===== src/rtl/ps2_pkg.sv =====
// Shared definitions for the PS/2 host transmitter and its line front end.
package ps2_pkg;

   // Transfer phases of a single host-to-device command byte.
   typedef enum logic [2:0] {
      ST_IDLE,
      ST_INHIBIT,
      ST_REQ,
      ST_SEND,
      ST_ACK,
      ST_RELEASE
   } ps2_state_e;

   // Common keyboard commands and the device acknowledge byte.
   localparam logic [7:0] PS2_CMD_SET_LED = 8'hED;
   localparam logic [7:0] PS2_CMD_RESET   = 8'hFF;
   localparam logic [7:0] PS2_CMD_ENABLE  = 8'hF4;
   localparam logic [7:0] PS2_ACK_BYTE    = 8'hFA;

   // Larger of two counts, used to size the shared cycle counter.
   function automatic int unsigned max_u(input int unsigned a, input int unsigned b);
      return (a > b) ? a : b;
   endfunction

endpackage


===== src/rtl/ps2_line_sync.sv =====
// Two-flop synchronizer for the PS/2 clock and data pins plus a falling-edge
// detector on the synchronized clock. Lines idle high, so the flops reset high
// and no spurious edge appears when reset is released.
module ps2_line_sync (
   input  logic clk,
   input  logic rst_n,
   input  logic clk_pin_i,
   input  logic data_pin_i,
   output logic clk_sync_o,
   output logic data_sync_o,
   output logic clk_fall_o
);

   logic [1:0] clk_ff_q;
   logic [1:0] data_ff_q;
   logic       clk_prev_q;

   // Synchronizer chains and previous synced clock level for edge detection.
   always_ff @(posedge clk or negedge rst_n) begin
      if (!rst_n) begin
         clk_ff_q   <= 2'b11;
         data_ff_q  <= 2'b11;
         clk_prev_q <= 1'b1;
      end else begin
         clk_ff_q   <= {clk_ff_q[0], clk_pin_i};
         data_ff_q  <= {data_ff_q[0], data_pin_i};
         clk_prev_q <= clk_ff_q[1];
      end
   end

   assign clk_sync_o  = clk_ff_q[1];
   assign data_sync_o = data_ff_q[1];
   // Combinational so the consumer acts on the third clk edge after the pin falls.
   assign clk_fall_o  = clk_prev_q & ~clk_ff_q[1];

endmodule


===== src/rtl/ps2_host_tx.sv =====
// PS/2 host-to-device transmitter: inhibits the bus, issues the request-to-send,
// shifts a command byte out on device clock falls, checks the ACK and reports
// completion (success, missing ACK or timeout) with a single done pulse.
module ps2_host_tx
   import ps2_pkg::*;
#(
   parameter int unsigned INHIBIT_CYC = 12_000,
   parameter int unsigned TIMEOUT_CYC = 2_000_000
) (
   input  logic       clk,
   input  logic       rst_n,
   input  logic       start,
   input  logic [7:0] din,
   input  logic       ps2_clk_i,
   input  logic       ps2_data_i,
   output logic       ps2_clk_oe,
   output logic       ps2_data_oe,
   output logic       busy,
   output logic       done,
   output logic       ack_err,
   output logic       timeout
);

   localparam int unsigned CNT_W = $clog2(max_u(INHIBIT_CYC, TIMEOUT_CYC) + 1);
   typedef logic [CNT_W-1:0] cnt_t;
   localparam cnt_t INHIBIT_LAST = cnt_t'(INHIBIT_CYC - 1);
   localparam cnt_t TIMEOUT_LAST = cnt_t'(TIMEOUT_CYC - 1);

   ps2_state_e state_q, state_d;
   logic [8:0] shift_q, shift_d;
   logic [3:0] bit_cnt_q, bit_cnt_d;
   cnt_t       cnt_q, cnt_d;
   logic       clk_oe_q, clk_oe_d;
   logic       data_oe_q, data_oe_d;
   logic       nack_q, nack_d;
   logic       done_q, done_d;
   logic       ack_err_q, ack_err_d;
   logic       timeout_q, timeout_d;

   logic clk_sync, data_sync, clk_fall, fall;
   logic abort;
   cnt_t cnt_inc;

   ps2_line_sync u_sync (
      .clk         (clk),
      .rst_n       (rst_n),
      .clk_pin_i   (ps2_clk_i),
      .data_pin_i  (ps2_data_i),
      .clk_sync_o  (clk_sync),
      .data_sync_o (data_sync),
      .clk_fall_o  (clk_fall)
   );

   // Device clock edges only matter once the device owns the clock.
   assign fall    = clk_fall & ((state_q == ST_SEND) | (state_q == ST_ACK));
   assign cnt_inc = cnt_q + cnt_t'(1);

   // Next-state and output decode; pad enables and status flags are registered.
   always_comb begin
      state_d   = state_q;
      shift_d   = shift_q;
      bit_cnt_d = bit_cnt_q;
      cnt_d     = cnt_q;
      clk_oe_d  = clk_oe_q;
      data_oe_d = data_oe_q;
      nack_d    = nack_q;
      done_d    = 1'b0;
      ack_err_d = 1'b0;
      timeout_d = 1'b0;
      abort     = 1'b0;
      case (state_q)
         ST_IDLE: begin
            clk_oe_d  = 1'b0;
            data_oe_d = 1'b0;
            // The done cycle still reports busy, so a start there is dropped.
            if (start && !done_q) begin
               shift_d   = {~^din, din};
               bit_cnt_d = 4'd0;
               cnt_d     = '0;
               nack_d    = 1'b0;
               clk_oe_d  = 1'b1;
               state_d   = ST_INHIBIT;
            end
         end
         ST_INHIBIT: begin
            if (cnt_q == INHIBIT_LAST) begin
               clk_oe_d  = 1'b0;
               data_oe_d = 1'b1;   // start bit, held through the request cycle
               state_d   = ST_REQ;
            end else begin
               cnt_d = cnt_inc;
            end
         end
         ST_REQ: begin
            cnt_d   = '0;
            state_d = ST_SEND;
         end
         ST_SEND: begin
            if (fall) begin
               cnt_d     = '0;
               bit_cnt_d = bit_cnt_q + 4'd1;
               if (bit_cnt_q == 4'd9) begin
                  data_oe_d = 1'b0;   // stop bit: line released
                  state_d   = ST_ACK;
               end else begin
                  data_oe_d = ~shift_q[0];
                  shift_d   = {1'b0, shift_q[8:1]};
               end
            end else if (cnt_q == TIMEOUT_LAST) begin
               abort = 1'b1;
            end else begin
               cnt_d = cnt_inc;
            end
         end
         ST_ACK: begin
            if (fall) begin
               cnt_d   = '0;
               nack_d  = data_sync;
               state_d = ST_RELEASE;
            end else if (cnt_q == TIMEOUT_LAST) begin
               abort = 1'b1;
            end else begin
               cnt_d = cnt_inc;
            end
         end
         ST_RELEASE: begin
            if (clk_sync && data_sync) begin
               done_d    = 1'b1;
               ack_err_d = nack_q;
               state_d   = ST_IDLE;
            end else if (cnt_q == TIMEOUT_LAST) begin
               abort = 1'b1;
            end else begin
               cnt_d = cnt_inc;
            end
         end
         default: begin
            clk_oe_d  = 1'b0;
            data_oe_d = 1'b0;
            state_d   = ST_IDLE;
         end
      endcase
      if (abort) begin
         clk_oe_d  = 1'b0;
         data_oe_d = 1'b0;
         done_d    = 1'b1;
         timeout_d = 1'b1;
         state_d   = ST_IDLE;
      end
   end

   // State and datapath registers; reset releases both lines immediately.
   always_ff @(posedge clk or negedge rst_n) begin
      if (!rst_n) begin
         state_q   <= ST_IDLE;
         shift_q   <= '0;
         bit_cnt_q <= '0;
         cnt_q     <= '0;
         clk_oe_q  <= 1'b0;
         data_oe_q <= 1'b0;
         nack_q    <= 1'b0;
         done_q    <= 1'b0;
         ack_err_q <= 1'b0;
         timeout_q <= 1'b0;
      end else begin
         state_q   <= state_d;
         shift_q   <= shift_d;
         bit_cnt_q <= bit_cnt_d;
         cnt_q     <= cnt_d;
         clk_oe_q  <= clk_oe_d;
         data_oe_q <= data_oe_d;
         nack_q    <= nack_d;
         done_q    <= done_d;
         ack_err_q <= ack_err_d;
         timeout_q <= timeout_d;
      end
   end

   assign ps2_clk_oe  = clk_oe_q;
   assign ps2_data_oe = data_oe_q;
   assign busy        = (state_q != ST_IDLE) | done_q;
   assign done        = done_q;
   assign ack_err     = ack_err_q;
   assign timeout     = timeout_q;

endmodule


===== config.mk =====
export PLATFORM = ihp-sg13g2
export DESIGN_NAME = ps2_host_tx
export DESIGN_NICKNAME = d
export VERILOG_FILES = /design/src/rtl/ps2_pkg.sv /design/src/rtl/ps2_line_sync.sv /design/src/rtl/ps2_host_tx.sv
export SDC_FILE = /design/constraint.sdc
export NUM_CORES = 1
export LEC_CHECK = 0
export BUFFER_PORTS_ARGS = -buffer_cell sg13g2_buf_2
export CORE_ASPECT_RATIO = 0.7
export CORE_MARGIN = 22
export CORE_UTILIZATION = 54
export DETAILED_ROUTE_END_ITERATION = 16
export GPL_TIMING_DRIVEN = 0
export PLACE_DENSITY_LB_ADDON = 0.3
export SETUP_SLACK_MARGIN = 0.02
export SYNTH_ARGS = -nofsm -noshare
export SYNTH_HDL_FRONTEND = slang
export SYNTH_SLANG_ARGS = --single-unit
export TNS_END_PERCENT = 10

===== constraint.sdc =====
create_clock -name clk -period 1.1 [get_ports clk]
set_input_delay 0.055 -clock clk [delete_from_list [all_inputs] [get_ports clk]]
set_output_delay 0.055 -clock clk [all_outputs]
set_load 0.01 [all_outputs]

==> results of run 1 <==
[state kept, by name, indices dropped and copies added, names as in the netlist]
register,flops
ack_err,1
bit_cnt_q,4
cnt_q,21
done,1
nack_q,1
ps2_clk_oe,1
ps2_data_oe,1
shift_q,9
state_q,3
timeout,1
u_sync.clk_ff_q,2
u_sync.clk_prev_q,1
u_sync.data_ff_q,2
[power by group]
group / switching [uW] / total [uW] / internal, uW
combinational: 240 / 475 / 235
sequential: 136 / 2780 / 2640
clock: 395 / 757 / 362
[worst max-delay path by stage]
stage	start	end	slack, ps	cells after the start
after detailed placement	state_q[2]	cnt_q[4]	-600	10
after floorplan	cnt_q[0]	cnt_q[13]	-110	9
after global routing	cnt_q[1]	cnt_q[14]	-360	9
after CTS	cnt_q[11]	cnt_q[14]	-220	11
after global placement	cnt_q[0]	cnt_q[1]	-310	8
final	cnt_q[1]	cnt_q[19]	-280	9
[repair_timing]
| action | CTS | global route |
|---|---|---|
| setup buffers | 30 | 18 |
| resized for setup | 56 | 15 |
| setup endpoints to repair | 42 | 41 |
| cloned | 0 | 0 |
| endpoints found under the hold margin | 2 | 0 |
| pin swaps | 25 | 19 |
| hold buffers | 2 | 0 |
[synth_stat cells (2+ instances only)]
| cell type | n |
|---|---|
| nor3_1 | 10 |
| nand4_1 | 11 |
| xnor2_1 | 7 |
| and2_1 | 8 |
| nor2b_1 | 8 |
| buf_2 | 4 |
| nor2_2 | 3 |
| mux2_1 | 17 |
| a221oi_1 | 2 |
| a22oi_1 | 7 |
| nor4_2 | 2 |
| o21ai_1 | 32 |
| nor2b_2 | 2 |
| nand2b_1 | 10 |
| or2_1 | 5 |
| nand2_1 | 22 |
| or4_1 | 2 |
| nor4_1 | 7 |
| buf_8 | 2 |
| buf_1 | 4 |
| a21oi_2 | 2 |
| nand3_1 | 11 |
| a21oi_1 | 28 |
| and3_1 | 2 |
| nor2_1 | 11 |
| dfrbpq_1 | 48 |
| a21o_1 | 2 |
| inv_1 | 25 |
| or3_1 | 2 |
| and4_1 | 2 |
[worst reg2reg max path: cells and delay by family, from the launching register on]
kind / cells / stage delay [ps]
simple gates: 4 / 550
flops: 1 / 200
compound gates: 2 / 220
buf+inv: 3 / 310
[through the flow]
stage	cell area, um^2	setup TNS (ps)	total power [uW]	util, %	hold WS, ps
4_1_cts	5980	-4980	3960	66.0	77.2
5_1_grt	6200	-9300	4160	68.4	83.0
3_3_place_gp	5110	-8920	3110	56.4	167
3_5_place_dp	5240	-15170	3150	57.8	163
2_1_floorplan	4950	-2410	3000	-	106
6_report	6200	-6380	4010	68.4	84.7
[cells by family after synthesis]
| logic type | count (synthesis) |
|---|---|
| DFF | 48 |
| buffers and inverters | 37 |
| AOI/OAI and AO/OA | 74 |
| muxes | 17 |
| xor gates and xnor gates | 8 |
| and+or+nand+nor | 120 |
[layout make-up]
cell class                      instances  area [um^2]  share of cell area [%]
Inverter                               25          138                    2.22
Sequential cell                        48         2380                    38.3
Multi-Input combinational cell        219         2410                    38.9
Buffer                                 11          212                    3.42
Clock buffer                           15          174                    2.81
Timing Repair Buffer                   86          887                    14.3
[cell usage in the layout, fill, tap and decap left out, types with 8 or more instances in the layout]
cell type,netlist,routed
buf_1,4,57
dfrbpq_1,48,35
o21ai_1,32,32
buf_2,4,27
a21oi_1,28,25
inv_1,25,24
nand2_1,22,19
mux2_1,17,17
buf_4,1,13
dfrbpq_2,0,13
nand3_1,11,11
nand4_1,11,11
nand2b_1,10,10
buf_8,2,9
nor4_2,2,8
nor3_1,10,8
nor2_1,11,8
[per-layer routing]
layer	track usage, %	up-vias	part of all wire (%)
Metal4	0	2	4.7
Metal1	-	1309	-
Metal2	15.8	1132	48
Metal3	12.2	76	48
Metal5	0	-	0.030
==> metrics.txt, run 1 <==
DR vias/cell=6.24; Pre-antenna DRT Iters=4; share of layout cells above drive strength 1=24.5%; status=finished, violations left; synth unique cells=36; Power Density=646 nW/um^2; worst slew pin tran=354 ps; RR Startpoint=cnt_q[1]; Setup crit start kind=register; Yosys top cell area share=47.5%; Post-Synthesis Cells=304; vias in the first global route=2502; Metal2 WL=4730 um; max frequency=724 MHz; Final Max Tran Viols=0; first-pass GRT wire length=15400 um; final worst-path cycle share=126%; Top FF cell, synth=dfrbpq_1; worst-path maximum fanout=4; hold endpoint=shift_q[8]; # fillers=432; tap cell count=0; Slew headroom=85.9%; Port Buffer Count=18; clock insertion delay at the later pin of the skew report=240 ps; Vias=2519; fin cells=404; Reg-to-Reg End=cnt_q[19]; Worst EP required=1220 ps; CTS max path bufs=2; Area Overhead vs Synth=25.3%; Crit-path slowest cell=dfrbpq_2; element type at the critical path end=register; die span in y=124 um; complex-gate fraction of the synthesized area=14.5%; full die area=19700 um^2; Final Skew=11.6 ps; Worst Path Buf+Inv=3; Max VDD drop=5820 uV; WP data arrival=1500 ps; Die Wd=158 um; TritonCTS buffer count=9; minimum clock period=1380 ps; Post-DRT Antenna Nets=0; Yosys top cell by area=dfrbpq_1; largest family of logic cells by synthesized area=simple AND/OR/NAND/NOR gates; Net count, final=413; mux cell area share after synthesis=6.24%; reg-to-reg slack, setup=-280 ps; top-level I/O count=19; Worst Hold Launch=start; leakage power=0.222 uW; WL Metal3=4720 um; final worst slack=-281 ps; CTS Sinks=48; simple-gate area share of the yosys netlist=23.1%; dpl cells=340; worst stage delay on the critical path=200 ps; pins over their fanout limit=0; Syn Area/Cell=16.3 um^2; XOR/XNOR Fraction of Synth Area=2.35%; Final Setup Violations=35; sequential fraction of the synthesis area=47.5%; Placement Setup Slack=-602 ps; Initial DRC Count=158; RSZ-0062 raised after global routing=true; Hold Crit Depth=3; core box area=9070 um^2; drt drc=0; Setup CP Type=register to register; crit-path leading delay family=simple AND/OR/NAND/NOR gates; WL/cell=24.6 um; initial antenna violation count=0; root buf cell=buf_4; Total Routing Usage GR=6.93%; failing checks=negative setup slack; final hold vios=0; CTS tree=built; wirelength, routed=9930 um; gr ovfl total=0; starting density of the core=54.5%; Synthesized Nets=317; CP cell instances=nand3_1 > buf_2 > buf_2 > nor4_2 > buf_1 > and3_2 > nand3_1 > a21oi_1 > o21ai_1; ranking of synthesized cells by area=dfrbpq_1 (48%), mux2_1 (6.2%), o21ai_1 (5.9%), a21oi_1 (5.1%), nand2_1 (3.2%); Max-Cap Viols=0; site row count=21; routed wl Metal4=471 um; ant diodes=0; largest net degree at the start of global routing=9; Reg clk slew, reported paths=40 ps; worst hold-check path type=primary input to register; synthesized flop and latch total=48; reg2reg path depth=9; global placer's final weighted congestion=0.489; yosys warns=1; H-tree depth=3; synthesized area=4950 um^2; placed wire-length estimate=6740 um
Power figures use the tool's default switching activity.
==> inputs of run 2 (changes only) <==
--- a/config.mk
+++ b/config.mk
@@ -12,7 +12,7 @@
 export DETAILED_ROUTE_END_ITERATION = 16
 export GPL_TIMING_DRIVEN = 0
 export PLACE_DENSITY_LB_ADDON = 0.3
-export SETUP_SLACK_MARGIN = 0.02
+export SETUP_SLACK_MARGIN = 0.15
 export SYNTH_ARGS = -nofsm -noshare
 export SYNTH_HDL_FRONTEND = slang
 export SYNTH_SLANG_ARGS = --single-unit
==> run 2 against run 1 <==
- the flow still finishes with violations (negative setup slack)
- maximum frequency shrank 4.3%
- sequential share of layout area rose by 0.23 points
- sequential power about the same
- combinational power is 2% higher
- count of clock-buffer cells in the layout stayed put
- clock skew is 1.8 ps lower
- worst hold slack improved by 2.1 ps
- power about the same
- critical path type unchanged
==> metrics.txt, run 2 (synthesized netlist as in run 1, its figures left out) <==
worst-path maximum fanout=8 (+4); top-level I/O count=19 (unchanged); wirelength, routed=9770 um (-1.6%); Max VDD drop=5760 uV (-1.0%); core box area=9070 um^2 (unchanged); WL/cell=24.8 um (+0.95%); WL Metal3=4740 um (+0.40%); vias in the first global route=2442 (-2.4%); pins over their fanout limit=0 (unchanged); ant diodes=0 (unchanged); status=finished, violations left; Crit-path slowest cell=dfrbpq_2; global placer's final weighted congestion=0.489 (unchanged); root buf cell=buf_4; commonest cells after routing, fill and taps aside=buf_1 (44), dfrbpq_1 (44), o21ai_1 (32), buf_2 (28), inv_1 (25); Slew headroom=85.6% (-0.30 points); Setup CP Type=register to register; Final Setup Violations=36 (+2.9%); dpl cells=340 (unchanged); WP data arrival=1560 ps (+60 ps); TritonCTS buffer count=9 (unchanged); Metal2 WL=4570 um (-3.2%); die span in y=124 um (unchanged); Worst EP required=1220 ps (about the same); worst hold-check path type=primary input to register; site row count=21 (unchanged); largest net degree at the start of global routing=9 (unchanged); element type at the critical path end=register; initial antenna violation count=0 (unchanged); CTS tree=built; worst stage delay on the critical path=220 ps (+20 ps); full die area=19700 um^2 (unchanged); max frequency=693 MHz (-4.3%); failing checks=negative setup slack; max FFs per register=21 (unchanged); final hold vios=0 (unchanged); Final Max Tran Viols=0 (unchanged); Final Skew=9.75 ps (-1.84 ps); CP cell instances=nand3_1 > buf_2 > buf_1 > nor2_2 > and4_1 > buf_8 > a21o_2 > buf_8 > buf_16 > buf_16 > o21ai_1 > a21oi_2; Post-DRT Antenna Nets=0 (unchanged); Setup TNS Final=-7640 ps (-1260 ps); DR vias/cell=6.37 (+2.2%); Top reg by flops=cnt_q; Pre-antenna DRT Iters=4 (unchanged); largest registers=cnt_q x21, shift_q x9, bit_cnt_q x4; fin cells=394 (-2.5%); clock insertion delay at the later pin of the skew report=240 ps (about the same); routed wl Metal4=444 um (-5.7%); minimum clock period=1440 ps (+62.3 ps); Net count, final=403 (-2.4%); placed wire-length estimate=6740 um (unchanged); Power Density=655 nW/um^2 (+1.3%); tap cell count=0 (unchanged); drt drc=0 (unchanged); Area Overhead vs Synth=23.7%; Die Wd=158 um (unchanged); RSZ-0062 raised after global routing=true; first-pass GRT wire length=14900 um (-3.0%); CTS Sinks=48 (unchanged); leakage power=0.227 uW (+2.1%); H-tree depth=3 (unchanged); Initial DRC Count=224 (+42%); share of layout cells above drive strength 1=23.4% (-1.2 points); Setup crit start kind=register; Total Routing Usage GR=6.73% (-0.20 points); final worst-path cycle share=131% (+5.7 points); Port Buffer Count=18 (unchanged); final worst slack=-343 ps (-62.3 ps); gr ovfl total=0 (unchanged); Reg clk slew, reported paths=50 ps (about the same); Vias=2511 (-0.32%); # fillers=440 (+1.9%); CTS max path bufs=2 (unchanged); starting density of the core=54.5% (unchanged); Max-Cap Viols=0 (unchanged); worst slew pin tran=361 ps (+7.45 ps)
==> run 2: changes by cell type in the layout (fill, tap and decap cells not counted), moves of 3 or more <==
cell	before	now
buf_1	57	44
dfrbpq_1	35	44
dfrbpq_2	13	4
nor4_2	8	5
nor4_1	1	4
a21oi_2	5	10
a21oi_1	25	20
==> run 2: final cells by class <==
class / count / area (um^2) / share of cell area, %
multi-input combinational: 219 / 2400 / 39.2
inverter: 25 / 136 / 2.22
sequential: 48 / 2360 / 38.5
clock buffer: 15 / 174 / 2.85
buffer: 12 / 207 / 3.38
timing repair buffer: 75 / 846 / 13.8
==> run 2: through the flow <==
| step | area (um^2) | power, uW | worst slack [ps] | hold slack [ps] | util (%) |
|---|---|---|---|---|---|
| floorplan | 4950 | 3000 | -115 | 106 | - |
| global placement | 5110 | 3110 | -313 | 167 | 56.4 |
| detailed placement | 5240 | 3150 | -602 | 163 | 57.8 |
| CTS | 5890 | 3940 | -272 | 77.2 | 65.0 |
| global route | 6120 | 4160 | -398 | 82.3 | 67.5 |
| finish | 6120 | 4010 | -343 | 86.8 | 67.5 |
==> run 2: final timing paths <==
check	cells past startpoint	start	to	slack, ps
max in group asynchronous	4	rst_n	u_sync.clk_ff_q[0]	320
min	3	start	shift_q[8]	90
max reg2reg	12	cnt_q[0]	cnt_q[14]	-340
min reg2reg	0	u_sync.clk_ff_q[0]	u_sync.clk_ff_q[1]	200
max	12	cnt_q[0]	cnt_q[14]	-340
min in group asynchronous	2	rst_n	cnt_q[20]	180
==> run 2: what timing repair did <==
| item | 4_1_cts | 5_1_grt |
|---|---|---|
| pin swaps | 23 | 26 |
| endpoints found under the hold margin | 2 | 0 |
| setup buffers | 24 | 13 |
| setup endpoints to repair | 43 | 43 |
| hold buffers | 2 | 0 |
| resized for setup | 40 | 20 |
==> run 2: metal layers <==
metal / global-route usage [%] / part of all wire (%) / up-vias
Metal3: 12.1 / 49 / 84
Metal5: 0 / 0.10 / -
Metal1: - / - / 1287
Metal4: 0 / 4.5 / 2
Metal2: 15.1 / 47 / 1138
==> run 2: report_power, final <==
part           total [uW]  switching [uW]  internal (uW)
registers            2760             140           2620
clock network         759             397            362
logic                 484             238            246
==> run 2: worst max-delay path, delay by kind of cell, from the launching register on <==
kind	cells	cell delay, ps
compound gates	3	260
buf+inv	6	490
simple gates	3	360
flops	1	220
